Note: the PDK is modified. The flow below ran on IHP SG13G2 with a modified .lib file, in which the cells' delays, pin capacitances and power were randomly rescaled. The results are therefore not those of the original IHP SG13G2. The other PDK files (.lef, .gds, wire RC) are unchanged.

<file path="config.mk">
export PLATFORM = ihp-sg13g2
export DESIGN_NAME = logic_unit_pipe
export DESIGN_NICKNAME = d
export VERILOG_FILES = /design/src/rtl/logic_unit_pkg.sv /design/src/rtl/logic_op_core.sv /design/src/rtl/logic_unit_pipe.sv
export SDC_FILE = /design/constraint.sdc
export NUM_CORES = 1
export LEC_CHECK = 0
export ABC_AREA = 0
export BUFFER_PORTS_ARGS = -buffer_cell sg13g2_buf_2
export CELL_PAD_IN_SITES_DETAIL_PLACEMENT = 1
export CELL_PAD_IN_SITES_GLOBAL_PLACEMENT = 1
export CORE_UTILIZATION = 39
export DETAILED_ROUTE_END_ITERATION = 8
export LIB_FILES = /design/modified/sg13g2_stdcell_typ_1p20V_25C.lib
export PLACE_DENSITY = 0.78
export SLEW_MARGIN = 20
export SYNTH_ARGS = -nofsm -noshare
export SYNTH_HDL_FRONTEND = slang
export SYNTH_HIERARCHICAL = 1
export SYNTH_SLANG_ARGS = --single-unit
</file>
<file path="constraint.sdc">
create_clock -name clk -period 1.31 [get_ports clk]
set_input_delay 0.1965 -clock clk [delete_from_list [all_inputs] [get_ports clk]]
set_output_delay 0.1965 -clock clk [all_outputs]
set_load 0.05 [all_outputs]
</file>
<file path="src/rtl/logic_unit_pkg.sv">
// Shared constants for the registered bitwise logic unit and its combinational core.
package logic_unit_pkg;

    typedef logic [2:0] op_t;

    localparam op_t OP_NOT  = 3'd0;
    localparam op_t OP_AND  = 3'd1;
    localparam op_t OP_OR   = 3'd2;
    localparam op_t OP_XOR  = 3'd3;
    localparam op_t OP_NAND = 3'd4;
    localparam op_t OP_NOR  = 3'd5;
    localparam op_t OP_XNOR = 3'd6;
    localparam op_t OP_PASS = 3'd7;

    localparam int BUF_DEPTH = 2;

endpackage

</file>
<file path="src/rtl/logic_op_core.sv">
// Purely combinational WIDTH-bit bitwise logic operation selected by a 3-bit op code.
module logic_op_core
    import logic_unit_pkg::*;
#(
    parameter int WIDTH = 4
) (
    input  logic [2:0]       op,
    input  logic [WIDTH-1:0] A,
    input  logic [WIDTH-1:0] B,
    output logic [WIDTH-1:0] Y
);

    // Every code is defined, so the default only exists to keep the block latch-free.
    always_comb begin
        Y = A;
        case (op)
            OP_NOT:  Y = ~A;
            OP_AND:  Y = A & B;
            OP_OR:   Y = A | B;
            OP_XOR:  Y = A ^ B;
            OP_NAND: Y = ~(A & B);
            OP_NOR:  Y = ~(A | B);
            OP_XNOR: Y = ~(A ^ B);
            OP_PASS: Y = A;
            default: Y = A;
        endcase
    end

endmodule

</file>
<file path="src/rtl/logic_unit_pipe.sv">
// Registered logic unit: results computed on input transfer are queued in a
// two-entry FIFO with valid/ready on both sides, plus a wrapping delivery counter.
module logic_unit_pipe
    import logic_unit_pkg::*;
#(
    parameter int WIDTH = 4,
    parameter int CNT_W = 8
) (
    input  logic             clk,
    input  logic             rst,
    input  logic             in_valid,
    output logic             in_ready,
    input  logic [2:0]       op,
    input  logic [WIDTH-1:0] A,
    input  logic [WIDTH-1:0] B,
    output logic             out_valid,
    input  logic             out_ready,
    output logic [WIDTH-1:0] F,
    output logic [CNT_W-1:0] op_count
);

    localparam logic [1:0] DEPTH = 2'(BUF_DEPTH);

    logic [WIDTH-1:0] core_y;
    logic [WIDTH-1:0] entry0;
    logic [WIDTH-1:0] entry1;
    logic [1:0]       count;
    logic             push;
    logic             pop;

    logic_op_core #(.WIDTH(WIDTH)) u_core (
        .op (op),
        .A  (A),
        .B  (B),
        .Y  (core_y)
    );

    // Ready is a function of occupancy only, never of out_ready.
    assign in_ready  = (count < DEPTH);
    assign out_valid = (count != 2'd0);
    assign F         = out_valid ? entry0 : '0;

    assign push = in_valid && in_ready;
    assign pop  = out_valid && out_ready;

    // entry0 is always the head; a pop shifts entry1 forward.
    always_ff @(posedge clk) begin
        if (rst) begin
            count    <= 2'd0;
            entry0   <= '0;
            entry1   <= '0;
            op_count <= '0;
        end else begin
            if (pop) begin
                op_count <= op_count + CNT_W'(1);
            end
            case ({push, pop})
                2'b10: begin
                    if (count == 2'd0) begin
                        entry0 <= core_y;
                    end else begin
                        entry1 <= core_y;
                    end
                    count <= count + 2'd1;
                end
                2'b01: begin
                    entry0 <= entry1;
                    entry1 <= '0;
                    count  <= count - 2'd1;
                end
                // Only reachable with one entry held: the new result replaces the popped head.
                2'b11: begin
                    entry0 <= core_y;
                end
                default: begin
                end
            endcase
        end
    end

endmodule

</file>
<file path="ihp-sg13g2_excerpts/config.mk">
# Excerpt of ihp-sg13g2/config.mk
# The design's config.mk overrides what is set with ?=.
export DONT_USE_CELLS += \
sg13g2_lgcp_1 \
sg13g2_sighold \
sg13g2_slgcp_1 \
sg13g2_dfrbp_2
export CORE_MARGIN ?= 17.5
export PLACE_DENSITY ?= 0.65
export MIN_ROUTING_LAYER    ?= Metal2
export MAX_ROUTING_LAYER    ?= Metal5
</file>
<file path="ihp-sg13g2_excerpts/tech.lef">
# Excerpt of ihp-sg13g2/lef/sg13g2_tech.lef
LAYER Metal1
  TYPE ROUTING ;
  DIRECTION HORIZONTAL ;
  PITCH 0.42 ;
  WIDTH 0.16 ;
END Metal1
LAYER Metal2
  TYPE ROUTING ;
  DIRECTION VERTICAL ;
  PITCH 0.48 ;
  WIDTH 0.20 ;
END Metal2
LAYER Metal3
  TYPE ROUTING ;
  DIRECTION HORIZONTAL ;
  PITCH 0.42 ;
  WIDTH 0.20 ;
END Metal3
LAYER Metal4
  TYPE ROUTING ;
  DIRECTION VERTICAL ;
  PITCH 0.48 ;
  WIDTH 0.20 ;
END Metal4
LAYER Metal5
  TYPE ROUTING ;
  DIRECTION HORIZONTAL ;
  PITCH 0.42 ;
  WIDTH 0.20 ;
END Metal5
# Excerpt of ihp-sg13g2/lef/sg13g2_stdcell.lef
SITE CoreSite
  CLASS CORE ;
  SIZE 0.48 BY 3.78 ;
END CoreSite
</file>
<file path="ihp-sg13g2_excerpts/setRC.tcl">
# Excerpt of ihp-sg13g2/setRC.tcl
# kohm/um and pF/um, for estimates until the routed wires are extracted.
set_layer_rc -layer Metal2 -resistance 2.53519E-03 -capacitance 1.69121E-04
set_layer_rc -layer Metal3 -resistance 1.54329E-03 -capacitance 1.82832E-04
set_layer_rc -layer Metal4 -resistance 6.31424E-04 -capacitance 1.66454E-04
set_layer_rc -layer Metal5 -resistance 6.84051E-04 -capacitance 8.57431E-05
set_wire_rc -signal -resistance 2.07259E-03 -capacitance 1.73072E-04
set_wire_rc -clock -resistance 2.48603E-03 -capacitance 1.44812E-04
</file>
<file path="ihp-sg13g2_excerpts/modified/cells.lib">
/* modified .lib (not the original values) */
/* An excerpt, not the whole library; the values are the modified ones that the flow read. It holds,
   for a selection of cell families, the type with the most total area after synthesis of the first
   run. Some cells of the worst setup path after layout of the first run are included. Some of that
   path's arcs have their delay table, with only the index points near the path's slews and loads.
   Of an arc's conditions, only those that set its delay on the path are kept. The other tables are
   samples, cut to their first index points. Other cells, attributes and tables are omitted. */
/* /design/modified/sg13g2_stdcell_typ_1p20V_25C.lib (modified) */
library (sg13g2_stdcell_typ_1p20V_25C) {
  delay_model : table_lookup;
  capacitive_load_unit (1,pf);
  leakage_power_unit : "1pW";
  time_unit : "1ns";
  voltage_unit : "1V";
  nom_voltage : 1.2;
  power_lut_template (POWER_7x7ds1) {
    variable_1 : input_transition_time;
    variable_2 : total_output_net_capacitance;
  }
  lu_table_template (TIMING_DELAY_7x7ds1) {
    variable_1 : input_net_transition;
    variable_2 : total_output_net_capacitance;
  }
  power_lut_template (passive_POWER_7x1ds1) {
    variable_1 : input_transition_time;
  }
  cell (sg13g2_a221oi_1) {
    area : 14.5152;
    cell_leakage_power : 64.721;
    pin (Y) {
      direction : "output";
      function : "!((A1*A2)+(B1*B2)+C1)";
      timing () {
        related_pin : "B1";
        timing_sense : negative_unate;
        timing_type : combinational;
        when : "(A1 * !A2 * B2 * !C1)";
        cell_fall (TIMING_DELAY_7x7ds1) {
          index_1 ("0.0966, 0.174");
          index_2 ("0.001, 0.0234, 0.039");
          values ( \
            "0.119715, 0.283444, 0.384003", \
            "0.15083, 0.341341, 0.447104" \
          );
        }
      }
    }
    pin (A1) {
      direction : "input";
      capacitance : 0.00302588;
      rise_capacitance : 0.00300008;
      fall_capacitance : 0.00305169;
    }
    pin (A2) {
      direction : "input";
      capacitance : 0.00306252;
      rise_capacitance : 0.00311178;
      fall_capacitance : 0.00301327;
    }
    pin (B1) {
      direction : "input";
      capacitance : 0.00298302;
      rise_capacitance : 0.00297453;
      fall_capacitance : 0.00299151;
    }
    pin (B2) {
      direction : "input";
      capacitance : 0.003081;
      rise_capacitance : 0.00314695;
      fall_capacitance : 0.00301506;
    }
    pin (C1) {
      direction : "input";
      capacitance : 0.00291302;
      rise_capacitance : 0.00299204;
      fall_capacitance : 0.002834;
    }
  }
  cell (sg13g2_and2_1) {
    area : 9.072;
    cell_leakage_power : 74.3094;
    pin (X) {
      direction : "output";
      function : "(A*B)";
      timing () {
        related_pin : "A";
        timing_sense : positive_unate;
        timing_type : combinational;
        cell_rise (TIMING_DELAY_7x7ds1) {
          index_1 ("0.0186, 0.0966");
          index_2 ("0.001, 0.0234");
          values ( \
            "0.0676235, 0.137784", \
            "0.100457, 0.17161" \
          );
        }
      }
    }
    pin (A) {
      direction : "input";
      capacitance : 0.00264426;
      rise_capacitance : 0.00264614;
      fall_capacitance : 0.00264237;
    }
    pin (B) {
      direction : "input";
      capacitance : 0.00263756;
      rise_capacitance : 0.00269308;
      fall_capacitance : 0.00258205;
    }
  }
  cell (sg13g2_buf_16) {
    area : 45.36;
    cell_leakage_power : 761.965;
    pin (X) {
      direction : "output";
      function : "A";
      timing () {
        related_pin : "A";
        timing_sense : positive_unate;
        timing_type : combinational;
        cell_fall (TIMING_DELAY_7x7ds1) {
          index_1 ("0.0186, 0.0966");
          index_2 ("0.001, 0.3744");
          values ( \
            "0.0814285, 0.167132", \
            "0.129203, 0.216576" \
          );
        }
      }
    }
    pin (A) {
      direction : "input";
      capacitance : 0.0132989;
      rise_capacitance : 0.0135219;
      fall_capacitance : 0.0130759;
    }
  }
  cell (sg13g2_dfrbpq_1) {
    area : 48.9888;
    cell_leakage_power : 193.996;
    pin (Q) {
      direction : "output";
      function : "IQ";
      timing () {
        related_pin : "CLK";
        timing_sense : non_unate;
        timing_type : rising_edge;
        cell_rise (TIMING_DELAY_7x7ds1) {
          index_1 ("0.0186, 0.0966");
          index_2 ("0.001, 0.0234, 0.039");
          values ( \
            "0.178196, 0.252574, 0.301954", \
            "0.221027, 0.29606, 0.345573" \
          );
        }
      }
    }
    pin (CLK) {
      direction : "input";
      capacitance : 0.00207726;
      rise_capacitance : 0.00222701;
      fall_capacitance : 0.00190255;
      internal_power () {
        rise_power (passive_POWER_7x1ds1) {
          index_1 ("0.0186, 0.0966, 0.174");
          values ( \
            "0.00817463, 0.00788877, 0.00790831" \
          );
        }
      }
    }
    pin (D) {
      direction : "input";
      capacitance : 0.00106471;
      rise_capacitance : 0.00105715;
      fall_capacitance : 0.00107229;
    }
    pin (RESET_B) {
      direction : "input";
      capacitance : 0.00381499;
      rise_capacitance : 0.00382244;
      fall_capacitance : 0.00380879;
    }
    ff (IQ,IQN) {
      clear : "RESET_B'";
      clocked_on : "CLK";
      next_state : "D";
    }
  }
  cell (sg13g2_inv_1) {
    area : 5.4432;
    cell_leakage_power : 32.1316;
    pin (Y) {
      direction : "output";
      function : "!(A)";
      timing () {
        related_pin : "A";
        timing_sense : negative_unate;
        timing_type : combinational;
        cell_rise (TIMING_DELAY_7x7ds1) {
          index_1 ("0.0186, 0.0966");
          index_2 ("0.001, 0.0234");
          values ( \
            "0.0326979, 0.134986", \
            "0.0633351, 0.202533" \
          );
        }
      }
    }
    pin (A) {
      direction : "input";
      capacitance : 0.00275275;
      rise_capacitance : 0.00280243;
      fall_capacitance : 0.00270308;
    }
  }
  cell (sg13g2_mux2_1) {
    area : 18.144;
    cell_leakage_power : 152.73;
    pin (X) {
      direction : "output";
      function : "(!S*A0)+(S*A1)";
      timing () {
        related_pin : "A0";
        timing_sense : positive_unate;
        timing_type : combinational;
        cell_rise (TIMING_DELAY_7x7ds1) {
          index_1 ("0.0186, 0.0966, 0.174");
          index_2 ("0.001, 0.0234");
          values ( \
            "0.0769849, 0.1458", \
            "0.111591, 0.18073", \
            "0.13514, 0.20515" \
          );
        }
      }
    }
    pin (A0) {
      direction : "input";
      capacitance : 0.00205761;
      rise_capacitance : 0.00208903;
      fall_capacitance : 0.00202618;
    }
    pin (A1) {
      direction : "input";
      capacitance : 0.00213461;
      rise_capacitance : 0.00216591;
      fall_capacitance : 0.00210332;
    }
    pin (S) {
      direction : "input";
      capacitance : 0.00373723;
      rise_capacitance : 0.00377148;
      fall_capacitance : 0.00370298;
    }
  }
  cell (sg13g2_nand2b_1) {
    area : 9.072;
    pin (Y) {
      direction : "output";
      function : "!(!A_N*B)";
      timing () {
        related_pin : "A_N";
        timing_sense : positive_unate;
        timing_type : combinational;
        cell_fall (TIMING_DELAY_7x7ds1) {
          index_1 ("0.0966, 0.174, 0.3294");
          index_2 ("0.001, 0.0234");
          values ( \
            "0.117624, 0.237444", \
            "0.142402, 0.26259", \
            "0.176887, 0.298432" \
          );
        }
      }
    }
    pin (A_N) {
      direction : "input";
      capacitance : 0.00177132;
      rise_capacitance : 0.00179496;
      fall_capacitance : 0.00174769;
    }
    pin (B) {
      direction : "input";
      capacitance : 0.00239004;
      rise_capacitance : 0.00248353;
      fall_capacitance : 0.00229656;
    }
  }
  cell (sg13g2_nand3_1) {
    area : 9.072;
    cell_leakage_power : 38.3613;
    pin (Y) {
      direction : "output";
      function : "!(A*B*C)";
    }
    pin (A) {
      direction : "input";
      capacitance : 0.00227502;
      rise_capacitance : 0.00230343;
      fall_capacitance : 0.0022466;
    }
    pin (B) {
      direction : "input";
      capacitance : 0.0023775;
      rise_capacitance : 0.00246078;
      fall_capacitance : 0.00229422;
    }
    pin (C) {
      direction : "input";
      capacitance : 0.00235354;
      rise_capacitance : 0.0024492;
      fall_capacitance : 0.00225789;
    }
  }
  cell (sg13g2_nor2_1) {
    area : 7.2576;
    cell_leakage_power : 48.0956;
    pin (Y) {
      direction : "output";
      function : "!(A+B)";
      internal_power () {
        related_pin : "B";
        rise_power (POWER_7x7ds1) {
          index_1 ("0.0186, 0.0966, 0.174");
          index_2 ("0.001, 0.0234, 0.039");
          values ( \
            "0.00261938, 0.0031093, 0.00311224", \
            "0.00252156, 0.00281228, 0.00285393", \
            "0.00270225, 0.00278635, 0.00280867" \
          );
        }
      }
    }
    pin (A) {
      direction : "input";
      capacitance : 0.00218929;
      rise_capacitance : 0.00216877;
      fall_capacitance : 0.00220981;
    }
    pin (B) {
      direction : "input";
      capacitance : 0.00210172;
      rise_capacitance : 0.00215479;
      fall_capacitance : 0.00204864;
    }
  }
  cell (sg13g2_nor2b_2) {
    area : 12.7008;
    pin (Y) {
      direction : "output";
      function : "!(A+!B_N)";
      timing () {
        related_pin : "B_N";
        timing_sense : positive_unate;
        timing_type : combinational;
        cell_fall (TIMING_DELAY_7x7ds1) {
          index_1 ("0.0186, 0.0966, 0.174");
          index_2 ("0.001, 0.0468");
          values ( \
            "0.0749531, 0.138861", \
            "0.114319, 0.17935", \
            "0.140686, 0.207211" \
          );
        }
      }
    }
    pin (A) {
      direction : "input";
      capacitance : 0.00408359;
      rise_capacitance : 0.00419615;
      fall_capacitance : 0.00397104;
    }
    pin (B_N) {
      direction : "input";
      capacitance : 0.00192994;
      rise_capacitance : 0.00196201;
      fall_capacitance : 0.00189786;
    }
  }
  cell (sg13g2_o21ai_1) {
    area : 9.072;
    cell_leakage_power : 67.1192;
    pin (Y) {
      direction : "output";
      function : "!((A1+A2)*B1)";
      timing () {
        related_pin : "A2";
        timing_sense : negative_unate;
        timing_type : combinational;
        cell_fall (TIMING_DELAY_7x7ds1) {
          index_1 ("0.0966, 0.174, 0.3294");
          index_2 ("0.001, 0.0234");
          values ( \
            "0.110115, 0.296984", \
            "0.132477, 0.347868", \
            "0.158931, 0.429808" \
          );
        }
      }
      internal_power () {
        related_pin : "B1";
        rise_power (POWER_7x7ds1) {
          index_1 ("0.0186, 0.0966, 0.174");
          index_2 ("0.001, 0.0234, 0.039");
          values ( \
            "0.0012083, 0.00157471, 0.00156927", \
            "0.00109887, 0.00140631, 0.00143412", \
            "0.00120466, 0.00130311, 0.00140039" \
          );
        }
      }
    }
    pin (A1) {
      direction : "input";
      capacitance : 0.00289953;
      rise_capacitance : 0.00297919;
      fall_capacitance : 0.00281987;
    }
    pin (A2) {
      direction : "input";
      capacitance : 0.00287292;
      rise_capacitance : 0.00303368;
      fall_capacitance : 0.00271215;
    }
    pin (B1) {
      direction : "input";
      capacitance : 0.00276028;
      rise_capacitance : 0.00283767;
      fall_capacitance : 0.00268289;
    }
  }
  cell (sg13g2_or2_1) {
    area : 9.072;
    cell_leakage_power : 41.3622;
    pin (X) {
      direction : "output";
      function : "(A+B)";
      timing () {
        related_pin : "B";
        timing_sense : positive_unate;
        timing_type : combinational;
        cell_fall (TIMING_DELAY_7x7ds1) {
          index_1 ("0.0186, 0.0966, 0.174");
          index_2 ("0.001, 0.0234, 0.039");
          values ( \
            "0.113542, 0.199049, 0.246379", \
            "0.15573, 0.24238, 0.290139", \
            "0.185651, 0.274301, 0.322368" \
          );
        }
      }
    }
    pin (A) {
      direction : "input";
      capacitance : 0.00249344;
      rise_capacitance : 0.00248389;
      fall_capacitance : 0.00250297;
    }
    pin (B) {
      direction : "input";
      capacitance : 0.00232009;
      rise_capacitance : 0.00237245;
      fall_capacitance : 0.00226772;
    }
  }
  cell (sg13g2_tiehi) {
    area : 7.2576;
    cell_leakage_power : 29.6137;
    pin (L_HI) {
      direction : "output";
      function : "1";
    }
  }
  cell (sg13g2_xnor2_1) {
    area : 14.5152;
    cell_leakage_power : 91.5405;
    pin (Y) {
      direction : "output";
      function : "!(A^B)";
      timing () {
        related_pin : "A";
        timing_sense : non_unate;
        timing_type : combinational;
        cell_rise (TIMING_DELAY_7x7ds1) {
          index_1 ("0.0186, 0.0966");
          index_2 ("0.001, 0.0234, 0.039");
          values ( \
            "0.0679951, 0.233019, 0.345434", \
            "0.102422, 0.273229, 0.386099" \
          );
        }
      }
    }
    pin (A) {
      direction : "input";
      capacitance : 0.00505961;
      rise_capacitance : 0.00508948;
      fall_capacitance : 0.00502974;
    }
    pin (B) {
      direction : "input";
      capacitance : 0.00457948;
      rise_capacitance : 0.00459865;
      fall_capacitance : 0.00456031;
    }
  }
}
</file>
(results with the modified .lib)
Cells and area after synthesis of the first run, for the excerpt's cell types
{"cell": "dfrbpq_1", "count": 18, "area_um2": 881.8}
{"cell": "nor2_1", "count": 22, "area_um2": 159.7}
{"cell": "o21ai_1", "count": 14, "area_um2": 127.0}
{"cell": "buf_16", "count": 2, "area_um2": 90.7}
{"cell": "a221oi_1", "count": 6, "area_um2": 87.1}
{"cell": "xnor2_1", "count": 6, "area_um2": 87.1}
{"cell": "nand3_1", "count": 8, "area_um2": 72.6}
{"cell": "inv_1", "count": 12, "area_um2": 65.3}
{"cell": "or2_1", "count": 7, "area_um2": 63.5}
{"cell": "and2_1", "count": 6, "area_um2": 54.4}
{"cell": "nand2b_1", "count": 4, "area_um2": 36.3}
{"cell": "nor2b_2", "count": 2, "area_um2": 25.4}
{"cell": "mux2_1", "count": 1, "area_um2": 18.1}
{"cell": "tiehi", "count": 1, "area_um2": 7.3}
{"cell": "types not in the excerpt (14)", "count": 51, "area_um2": 540.5}
{"cell": "total", "count": 160, "area_um2": 2316.8}

Worst setup path after layout of the first run, arc by arc
Extracted parasitics: loads include the wires, and delays are computed at the effective capacitance, not at the whole load.
{"block": "layout_path_start", "path_type": "in2reg", "input_arrival_ns": 0.1965}
{"cell": "buf_16", "pins": "A -> X", "edge_in_out": "fall -> fall", "input_wire_delay_ns": 0.0003, "in_slew_ns": 0.0007, "load_pF": 0.0311, "cell_delay_ns": 0.0772, "t_out_ns": 0.2741}
{"cell": "nor2b_2", "pins": "B_N -> Y", "edge_in_out": "fall -> fall", "input_wire_delay_ns": 0.0005, "in_slew_ns": 0.0271, "load_pF": 0.0163, "cell_delay_ns": 0.1006, "t_out_ns": 0.3752}
{"cell": "a221oi_1", "pins": "A2 -> Y", "edge_in_out": "fall -> rise", "input_wire_delay_ns": 0.0001, "in_slew_ns": 0.0443, "load_pF": 0.0066, "cell_delay_ns": 0.2764, "t_out_ns": 0.6517}
{"cell": "o21ai_1", "pins": "A2 -> Y", "edge_in_out": "rise -> fall", "input_wire_delay_ns": 0.0001, "in_slew_ns": 0.2283, "load_pF": 0.0042, "cell_delay_ns": 0.1751, "t_out_ns": 0.8268}
{"cell": "nand2b_1", "pins": "A_N -> Y", "edge_in_out": "fall -> fall", "input_wire_delay_ns": 0.0000, "in_slew_ns": 0.1044, "load_pF": 0.0082, "cell_delay_ns": 0.1585, "t_out_ns": 0.9854}
{"cell": "or2_1", "pins": "B -> X", "edge_in_out": "fall -> fall", "input_wire_delay_ns": 0.0001, "in_slew_ns": 0.0778, "load_pF": 0.0049, "cell_delay_ns": 0.1604, "t_out_ns": 1.1459}
{"cell": "o21ai_1", "pins": "B1 -> Y", "edge_in_out": "fall -> rise", "input_wire_delay_ns": 0.0000, "in_slew_ns": 0.0484, "load_pF": 0.0047, "cell_delay_ns": 0.0867, "t_out_ns": 1.2327}
{"cell": "a221oi_1", "pins": "B1 -> Y", "edge_in_out": "rise -> fall", "input_wire_delay_ns": 0.0000, "in_slew_ns": 0.1708, "load_pF": 0.0019, "cell_delay_ns": 0.1569, "t_out_ns": 1.3896}
{"block": "layout_capture", "arrival_ns": 1.3896, "t_required_ns": 1.3805, "path_slack_ns": -0.0091}

(results with the modified .lib)
==> results of run 1 <==
[sequential cells by signal, indices dropped and copies added (netlist names)]
register / count
count: 2
entry0: 4
entry1: 4
op_count: 8
[critical path: stages]
cell             delay (ns)
sg13g2_buf_16          0.08
sg13g2_nor2b_2         0.10
sg13g2_a221oi_1        0.28
sg13g2_o21ai_1         0.18
sg13g2_nand2b_1        0.16
sg13g2_or2_1           0.16
sg13g2_o21ai_1         0.09
sg13g2_a221oi_1        0.16
[synth_stat cells (2+ instances only)]
master,count
sg13g2_a21o_1,5
sg13g2_a21oi_1,8
sg13g2_a221oi_1,6
sg13g2_a22oi_1,4
sg13g2_and2_1,6
sg13g2_buf_16,2
sg13g2_buf_8,2
sg13g2_dfrbpq_1,18
sg13g2_inv_1,12
sg13g2_nand2_1,6
sg13g2_nand2b_1,4
sg13g2_nand3_1,8
sg13g2_nand4_1,6
sg13g2_nor2_1,22
sg13g2_nor2b_1,6
sg13g2_nor2b_2,2
sg13g2_nor3_1,4
sg13g2_nor4_1,5
sg13g2_o21ai_1,14
sg13g2_or2_1,7
sg13g2_xnor2_1,6
[area by class of cell]
| cell class | instances | area share |
|---|---|---|
| Multi-Input combinational cell | 122 | 0.410 |
| Sequential cell | 18 | 0.294 |
| Timing Repair Buffer | 64 | 0.200 |
| Tie cell | 18 | 0.0435 |
| Clock buffer | 7 | 0.0302 |
| Inverter | 12 | 0.0224 |
[per-stage QoR]
stage / worst slack [ns] / hold slack (ns) / TNS [ns] / cells / utilization
after floorplan: -0.101 / 0.263 / -0.172 / 177 / -
after global routing: -0.0815 / 0.168 / -0.188 / 241 / 0.517
final: -0.00910 / 0.179 / -0.00910 / 241 / 0.517
after global placement: -0.218 / 0.343 / -1.19 / 230 / 0.476
after detailed placement: -0.350 / 0.351 / -1.85 / 230 / 0.476
after CTS: 0.00516 / 0.170 / 0 / 239 / 0.505
[power by group]
part / switching [mW] / internal, mW / total, mW
sequential: 0.00963 / 0.571 / 0.580
clock: 0.103 / 0.182 / 0.284
combinational: 0.127 / 0.103 / 0.230
[logic make-up (layout without fill, tap and decap cells)]
logic type             Yosys count  after routing  synth area share
AND/OR/NAND/NOR                 77             77             0.294
XOR/XNOR                         7              7            0.0439
flip-flops                      18             18             0.381
other                            1             18           0.00313
buffers and inverters           19             83             0.101
multiplexers                     1              1           0.00783
AO/OA/AOI/OAI                   37             37             0.170
[worst max path at each step]
stage / startpoint / end / slack, ns / cells past startpoint
6_report: op[1] / entry0[2]$_SDFFE_PP0P_ / -0.009 / 8
5_1_grt: op[1] / entry0[2]$_SDFFE_PP0P_ / -0.08 / 8
4_1_cts: op[1] / entry0[2]$_SDFFE_PP0P_ / 0.005 / 8
3_5_place_dp: op[1] / entry0[2]$_SDFFE_PP0P_ / -0.35 / 8
3_3_place_gp: op[1] / entry0[2]$_SDFFE_PP0P_ / -0.22 / 8
2_1_floorplan: op[1] / entry0[2]$_SDFFE_PP0P_ / -0.10 / 8
[per-layer routing]
layer | up-vias | routed length, um
Metal3 | 21 | 2210
Metal2 | 574 | 2860
Metal5 | - | 0
Metal4 | 0 | 114
Metal1 | 715 | -
[what timing repair did]
item                       in CTS  in global routing
setup endpoints to repair       5                  9
setup buffers                   2                  3
gates cloned                    0                  0
pin swaps                      10                 15
resized for setup               7                  7
hold endpoints to repair        0                  0
==> flow_summary_export.csv, run 1 <==
group,metric,value,unit
synth,yosys_warnings,4,
floorplanning,fp.dieArea,0.0126,mm^2
timing,worst_slew_margin_rel,0.905,
cts,clock_sink_count,18,
synth,synth.largest_area_cell,"sg13g2_dfrbpq_1",
timing,period_needed,1.32,ns
routing,drt.antenna.violating_nets,0,
critical_path,critPathLaunchType,"primary input",
critical_path,worst_ep_arrival_time,1.39,ns
floorplanning,floorplan.die.height,112,um
cts,cts_tree,"done",
timing,clock_tree_skew_after_final_layout,0.00268,ns
synth,ys_dominant_reg_cell,"sg13g2_dfrbpq_1",
cts,worst_skew_pair.late_latency,0.23,ns
synth,post_synth_instance_area,0.00232,mm^2
synth,seq_area_frac_synth,0.381,
cts,cts_made_buffers,5,
power_and_ir_drop,total_power,1.09,mW
cells_and_area,fraction_of_layout_cells_with_a_size_suffix_above_1,0.207,
power_and_ir_drop,power_density,365,mW/mm^2
timing,setup_repair_after_global_routing_missed_its_margin,"true",
cells_and_area,mostFrequentLayoutCell,"sg13g2_buf_1",
placed_design,dpl.hpwl,4.17,mm
critical_path,path_max_fanout,8,
routing,dr.first_iter.drc_count,75,
timing,finalMaxSlewViolations,0,
timing,fmaxAchievable,758,MHz
cells_and_area,final.fill_count,448,
synth,postSynthAreaPerCell,14.5,um^2
power_and_ir_drop,max-vdd-ir-drop,0.00203,V
routing,detailedRoute.firstPassIterationCount,4,
timing,setup_ws,-0.00910,ns
status,run_status,"finished, violations left",
critical_path,cp.required,1.38,ns
synth,share_of_yosys_cell_area_claimed_by_the_top_area_cell_type,0.381,
synth,post_synthesis_cells,160,
cells_and_area,multi_input_area,0.00123,mm^2
critical_path,timing_worst_setup_path_type,"in2reg",
cells_and_area,n_antenna_cell,0,
floorplanning,tap-cell-count,0,
critical_path,r2r-start,"count[0]$_SDFFE_PP0P_",
cells_and_area,sequential_cell_area,884,um^2
floorplanning,chipWidth,112,um
hold_path,whs_endpoint,"count[1]$_SDFFE_PP0P_",
timing,drv_fanout,0,
cts,post_cts_hold_buffer_count,0,
timing,hold_viol_final,0,
status,failed_checks,"setup timing",
placed_design,global_placement_routability_congestion,0.516,
floorplanning,start_util,0.399,
global_route,grt_remaining_overflow,0,
synth,ys_top_cells_by_area,"sg13g2_dfrbpq_1 (38%), sg13g2_nor2_1 (6.9%), sg13g2_o21ai_1 (5.5%), sg13g2_buf_16 (3.9%), sg13g2_a221oi_1 (3.8%)",
floorplanning,floorplan.core_area,0.00581,mm^2
placed_design,numPortBuffers,28,
cts,htree_levels,2,
floorplanning,fp-row-count,20,
global_route,use_metal3,0.0873,
critical_path,crit_end_category,"flip-flop",
routing,drc,0,
hold_path,timing.hold.worst.start,"rst",
timing,max_slew.worst_pin.slew,0.237,ns
routing,post_drt_via_cell_ratio,5.44,
global_route,grt_antenna_before_repair,0,
global_route,grt_pass1_wl,8.40,mm
timing,setup_viol,1,
cells_and_area,final_cell_mix,"sg13g2_buf_1 (33), sg13g2_buf_2 (30), sg13g2_nor2_1 (20), sg13g2_tiehi (18), sg13g2_dfrbpq_1 (17)",
cts,cts-root-buf,"sg13g2_buf_4",
critical_path,r2r_setup_slack,0.11,ns
routing,postRouteWirelength,5.18,mm
global_route,globalRoutemetal2Util,0.156,
timing,final_clock_period_utilization_by_the_worst_path,1.01,
floorplanning,number_of_top_level_design_ports,29,
global_route,grt_start_max_net_pins,9,
global_route,layer_carrying_the_most_global_route_usage,"Metal2",
synth,synth.ff_latch_count,18,
cells_and_area,area_growth,29.5,%
placed_design,dpl_cell_area,0.00277,mm^2
flow_run,cap_viol_max_count,0,
critical_path,reg2regPathDepth,5,
global_route,grtUsagemetal4,0,
critical_path,reg2reg_to,"op_count[6]$_SDFFE_PP0P_",
power_and_ir_drop,power.static_leakage,81.7,nW
cts,cts.reportedPaths.clkPinSlew,0.05,ns
global_route,gr-usage-all-layers,0.0588,
hold_path,worst_hold_path_type,"in2reg",
global_route,vias_in_the_first_global_route,1403,
routing,drt-wirelength-per-cell,21.5,um
cts,cts-root-to-sink-buffers,2,
cells_and_area,design_area,0.00300,mm^2
cells_and_area,final_net_count,256,
hold_path,min_delay_path_depth,2,
routing,dr_total_vias,1310,
synth,number_of_distinct_library_cells_after_synthesis,28,
No activity file was read; power rests on OpenSTA's default activity.
==> run 2, diff against run 1 <==
CELL_PAD_IN_SITES_DETAIL_PLACEMENT = default   (was 1)
CELL_PAD_IN_SITES_GLOBAL_PLACEMENT = default   (was 1)
CORE_UTILIZATION = 50   (was 39)
(results with the modified .lib)
==> flow_summary_export.csv, run 2 (same netlist as run 1, synthesis figures left out) <==
group,metric,value,unit
cts,post_cts_hold_buffer_count,0,
routing,detailedRoute.firstPassIterationCount,4,
floorplanning,tap-cell-count,0,
timing,max_slew.worst_pin.slew,0.292,ns
global_route,vias_in_the_first_global_route,1333,
floorplanning,floorplan.die.height,103,um
power_and_ir_drop,power_density,342,mW/mm^2
cts,cts-root-buf,"sg13g2_buf_2",
critical_path,cp.required,1.36,ns
global_route,globalRoutemetal2Util,0.165,
global_route,grt_remaining_overflow,0,
floorplanning,fp.dieArea,0.0106,mm^2
floorplanning,start_util,0.533,
cells_and_area,largest_register,"op_count",
cells_and_area,area_growth,29.2,%
critical_path,worst_ep_arrival_time,1.40,ns
global_route,use_metal3,0.0934,
routing,drt.antenna.violating_nets,0,
cells_and_area,reg_top3,"op_count (8), entry0 (4), entry1 (4)",
routing,drt-wirelength-per-cell,20.2,um
global_route,grt_antenna_before_repair,0,
timing,fmaxAchievable,738,MHz
timing,worst_slew_margin_rel,0.884,
floorplanning,number_of_top_level_design_ports,29,
placed_design,dpl_cell_area,0.00275,mm^2
hold_path,worst_hold_path_type,"in2reg",
status,failed_checks,"setup timing",
placed_design,post-place-cells,227,
cts,cts.reportedPaths.clkPinSlew,0.07,ns
timing,finalMaxSlewViolations,0,
cells_and_area,n_antenna_cell,0,
cts,cts_made_buffers,5,
global_route,gr-usage-all-layers,0.0631,
timing,setup_ws,-0.0443,ns
timing,final_clock_period_utilization_by_the_worst_path,1.03,
cts,cts-root-to-sink-buffers,2,
timing,drv_fanout,0,
timing,hold_viol_final,0,
timing,period_needed,1.35,ns
cts,clock_sink_count,18,
global_route,layer_carrying_the_most_global_route_usage,"Metal2",
routing,postRouteWirelength,4.82,mm
critical_path,timing_worst_setup_path_type,"in2reg",
critical_path,path_max_fanout,7,
cells_and_area,final_cell_mix,"sg13g2_buf_2 (37), sg13g2_buf_1 (28), sg13g2_nor2_1 (20), sg13g2_tiehi (18), sg13g2_dfrbpq_1 (16)",
placed_design,dpl.hpwl,3.80,mm
cells_and_area,largest_register_ffs,8,
routing,dr_total_vias,1355,
timing,clock_tree_skew_after_final_layout,0.00536,ns
placed_design,numPortBuffers,28,
cells_and_area,final.fill_count,234,
floorplanning,fp-row-count,17,
timing,setup_viol,1,
power_and_ir_drop,max-vdd-ir-drop,0.00266,V
flow_run,cap_viol_max_count,0,
floorplanning,floorplan.core_area,0.00435,mm^2
placed_design,global_placement_routability_congestion,0.490,
cts,htree_levels,2,
cells_and_area,final_util,0.688,
cts,worst_skew_pair.late_latency,0.23,ns
routing,dr.first_iter.drc_count,103,
cells_and_area,fraction_of_layout_cells_with_a_size_suffix_above_1,0.238,
global_route,grt_pass1_wl,7.60,mm
cells_and_area,final_net_count,254,
floorplanning,chipWidth,103,um
timing,hold_slack,0.188,ns
cells_and_area,mostFrequentLayoutCell,"sg13g2_buf_2",
placed_design,place_worst_setup_slack,-0.358,ns
status,run_status,"finished, violations left",
critical_path,critPathLaunchType,"primary input",
timing,setup_repair_after_global_routing_missed_its_margin,"true",
cts,cts_tree,"done",
routing,post_drt_via_cell_ratio,5.67,
cells_and_area,finalNonFillerCells,239,
routing,drc,0,
global_route,grt_start_max_net_pins,9,
global_route,grtUsagemetal4,0.00367,
cells_and_area,design_area,0.00299,mm^2
power_and_ir_drop,power.static_leakage,49.7,nW
critical_path,crit_end_category,"flip-flop",
==> run 2: cell types whose count changed in the layout (fill, tap and decap cells not counted), sizes merged <==
cell	change
buf	-2
==> run 2: path summary, 6_finish.rpt <==
check / from / cells past startpoint / slack (ns) / end
worst max-delay path: op[2] / 8 / -0.04 / entry0[2]$_SDFFE_PP0P_
worst min-delay path: rst / 2 / 0.19 / op_count[3]$_SDFFE_PP0P_
worst max register to register: count[1]$_SDFFE_PP0P_ / 3 / 0.11 / entry0[2]$_SDFFE_PP0P_
worst min register to register: entry0[3]$_SDFFE_PP0P_ / 2 / 0.36 / entry0[3]$_SDFFE_PP0P_
==> run 2: cell type report <==
type	count	area (um^2)	share of cell area
inverter	12	67.1	0.0224
multi-input combinational	122	1260	0.419
clock buffer	7	63.5	0.0212
tie	18	131	0.0436
timing repair buffer	62	591	0.198
sequential	18	885	0.296
==> run 2: per-stage QoR <==
stage | setup TNS [ns] | total power [mW]
3_3_place_gp | -1.13 | 0.782
5_1_grt | -0.238 | 1.08
6_report | -0.0443 | 1.03
2_1_floorplan | -0.172 | 0.732
4_1_cts | -0.187 | 1.01
3_5_place_dp | -1.66 | 0.791
==> run 2: critical path: stages <==
cell and delay [ns]:
sg13g2_buf_8 0.07, sg13g2_nor2b_2 0.11, sg13g2_a221oi_1 0.12, sg13g2_o21ai_1 0.22
sg13g2_nand2b_2 0.18, sg13g2_or2_1 0.12, sg13g2_o21ai_1 0.11, sg13g2_a221oi_1 0.27
==> run 2: what timing repair did <==
action                                 CTS  global route
setup buffers                            1             4
endpoints found under the hold margin    0             0
pin swaps                                4            14
setup endpoints to repair                9            15
gates resized for setup                  0            22
==> run 2: metal layers <==
| metal | routed length [um] | part of all wire |
|---|---|---|
| Metal2 | 2610 | 0.54 |
| Metal3 | 2000 | 0.42 |
| Metal4 | 211 | 0.044 |
| Metal5 | 0 | 0 |
==> run 2: report_power, final <==
group / switching (mW) / internal [mW]
clock: 0.105 / 0.112
sequential: 0.00914 / 0.568
combinational: 0.127 / 0.104
==> run 3, diff against run 2 <==
SKIP_LAST_GASP = 1   (was default)
(results with the modified .lib)
==> flow_summary_export.csv, run 3 (same netlist as run 1, synthesis figures left out) <==
group,metric,value,unit
timing,hold_viol_final,0,
power_and_ir_drop,p_clk_frac,0.213,
cells_and_area,finalNonFillerCells,239,
placed_design,global_placement_routability_congestion,0.490,
hold_path,timing.hold.worst.start,"rst",
cells_and_area,area_growth,29.1,%
global_route,grt_pass1_wl,7.60,mm
critical_path,critPathLaunchType,"primary input",
cells_and_area,largest_register_ffs,8,
critical_path,worst_ep_arrival_time,1.47,ns
timing,max_slew.worst_pin.slew,0.301,ns
critical_path,cp.buffers_inverters,1,
cts,htree_levels,2,
routing,detailroute.wirelength.metal3,1.99,mm
global_route,gr-usage-all-layers,0.0631,
power_and_ir_drop,switching_portion_of_total_power,0.236,
routing,dr_total_vias,1379,
critical_path,reg2reg_to,"entry0[2]$_SDFFE_PP0P_",
cells_and_area,final.fill_count,234,
power_and_ir_drop,fraction_of_power_consumed_by_sequential_logic,0.562,
routing,detailedRoute.firstPassIterationCount,4,
hold_path,worst_hold_path_type,"in2reg",
timing,drv_fanout,0,
global_route,grt_start_max_net_pins,9,
cts,clock_sink_count,18,
power_and_ir_drop,total_switching_power,0.243,mW
floorplanning,floorplan.die.height,103,um
timing,period_needed,1.41,ns
cts,cts.reportedPaths.clkPinSlew,0.07,ns
cells_and_area,sequential_cell_area,885,um^2
power_and_ir_drop,power.static_leakage,49.9,nW
cells_and_area,largest_register,"op_count",
placed_design,dpl.hpwl,3.80,mm
routing,dr.first_iter.drc_count,96,
cells_and_area,fraction_of_layout_cells_with_a_size_suffix_above_1,0.234,
global_route,vias_in_the_first_global_route,1333,
timing,fmaxAchievable,708,MHz
cells_and_area,final_cell_mix,"sg13g2_buf_2 (37), sg13g2_buf_1 (28), sg13g2_nor2_1 (20), sg13g2_tiehi (18), sg13g2_dfrbpq_1 (16)",
cts,worst_skew_pair.late_latency,0.24,ns
cts,cts-root-to-sink-buffers,2,
power_and_ir_drop,max-vdd-ir-drop,0.00265,V
placed_design,post-place-cells,227,
status,failed_checks,"setup timing",
routing,drc,0,
cts,post_cts_hold_buffer_count,0,
timing,worst_slew_margin_rel,0.880,
global_route,grt_antenna_before_repair,0,
floorplanning,number_of_top_level_design_ports,29,
status,run_status,"finished, violations left",
routing,postRouteWirelength,4.84,mm
critical_path,worst_path_largest_cell_delay,0.27,ns
power_and_ir_drop,total_power,1.03,mW
placed_design,numPortBuffers,28,
power_and_ir_drop,combinational_power_share,0.225,
global_route,grt_remaining_overflow,0,
critical_path,crit_end_category,"flip-flop",
critical_path,cp.required,1.36,ns
critical_path,path_delay_family,"compound AO/OA/AOI/OAI gates",
floorplanning,floorplan.core_area,0.00435,mm^2
critical_path,endpoint,"entry0[2]$_SDFFE_PP0P_",
routing,drt.antenna.violating_nets,0,
timing,finalMaxSlewViolations,0,
routing,post_drt_via_cell_ratio,5.77,
power_and_ir_drop,internal_power,0.784,mW
flow_run,cap_viol_max_count,0,
hold_path,min_delay_path_depth,2,
timing,final_clock_period_utilization_by_the_worst_path,1.08,
critical_path,critPathLaunch,"op[1]",
critical_path,timing_worst_setup_path_type,"in2reg",
critical_path,crit_slowest_cell,"sg13g2_a221oi_1",
cells_and_area,n_antenna_cell,0,
critical_path,logic_depth_of_the_worst_setup_path_including_buffers,8,
cells_and_area,multi_input_area,0.00125,mm^2
critical_path,path_max_fanout,7,
floorplanning,start_util,0.533,
timing,setup_viol,1,
routing,drt-wirelength-per-cell,20.3,um
cells_and_area,final_net_count,254,
floorplanning,tap-cell-count,0,
power_and_ir_drop,power_density,343,mW/mm^2
critical_path,r2r_setup_slack,0.09,ns
floorplanning,chipWidth,103,um
timing,clock_tree_skew_after_final_layout,0.00682,ns
timing,sum_neg_setup_slack,-0.102,ns
critical_path,r2r-start,"count[1]$_SDFFE_PP0P_",
cts,cts_tree,"done",
timing,setup_repair_after_global_routing_missed_its_margin,"true",
floorplanning,fp.dieArea,0.0106,mm^2
cells_and_area,reg_top3,"op_count (8), entry0 (4), entry1 (4)",
floorplanning,fp-row-count,17,
cts,cts_made_buffers,5,
cts,cts-root-buf,"sg13g2_buf_2",
critical_path,cp_cell_sequence,"buf_16 -> nor2b_2 -> a221oi_1 -> o21ai_1 -> nand2b_2 -> or2_1 -> o21ai_1 -> a221oi_1",
timing,setup_ws,-0.102,ns
routing,metal4WireLength,222,um
cells_and_area,mostFrequentLayoutCell,"sg13g2_buf_2",
critical_path,reg2regPathDepth,3,
routing,wl_metal2,2.61,mm
-- run 3: power by group through the flow --
| stage | Combinational (mW) | Sequential, mW | Clock (mW) |
|---|---|---|---|
| finish | 0.231 | 0.577 | 0.219 |
| global route | 0.254 | 0.577 | 0.252 |
| CTS | 0.206 | 0.575 | 0.226 |
| detailed placement | 0.204 | 0.587 | 0 |
| global placement | 0.196 | 0.586 | 0 |
| floorplan | 0.143 | 0.589 | 0 |
-- run 3: what timing repair did --
action                     in CTS  in global routing
setup buffers                   1                  4
setup endpoints to repair       9                 15
cloned                          0                  0
gates resized for setup         0                 21
pin swaps                       2                 13
-- run 3: how the worst min path moves through the flow --
stage                                          end  slack, ns
after floorplan             entry0[3]$_SDFFE_PP0P_       0.26
final                     op_count[3]$_SDFFE_PP0P_       0.18
after global placement      entry0[3]$_SDFFE_PP0P_       0.33
after global routing      op_count[2]$_SDFFE_PP0P_       0.16
after CTS                 op_count[3]$_SDFFE_PP0P_       0.16
after detailed placement    entry0[3]$_SDFFE_PP0P_       0.33
-- run 3: per-stage QoR --
stage	cell area, um^2	hold WS (ns)	utilization	setup WS, ns
finish	2990	0.181	0.688	-0.102
floorplan	2480	0.263	-	-0.101
global placement	2750	0.330	0.632	-0.197
global route	2990	0.159	0.688	-0.197
CTS	2820	0.163	0.648	-0.0804
detailed placement	2750	0.330	0.632	-0.358
-- run 3: cell type report --
class	instances	share of cell area
clock buffer	7	0.0212
tie	18	0.0437
inverter	12	0.0225
timing repair buffer	62	0.198
sequential	18	0.296
multi-input combinational	122	0.419
-- run 3: worst register-to-register path: stages, from the launching register on --
cell,delay [ns]
sg13g2_dfrbpq_2,0.26
sg13g2_a21oi_1,0.28
sg13g2_o21ai_1,0.21
sg13g2_a221oi_1,0.27
-- run 3: metal layers --
layer / track usage / part of all wire
Metal5: 0 / 0.0037
Metal2: 0.165 / 0.54
Metal4: 0.00367 / 0.046
Metal3: 0.0934 / 0.41
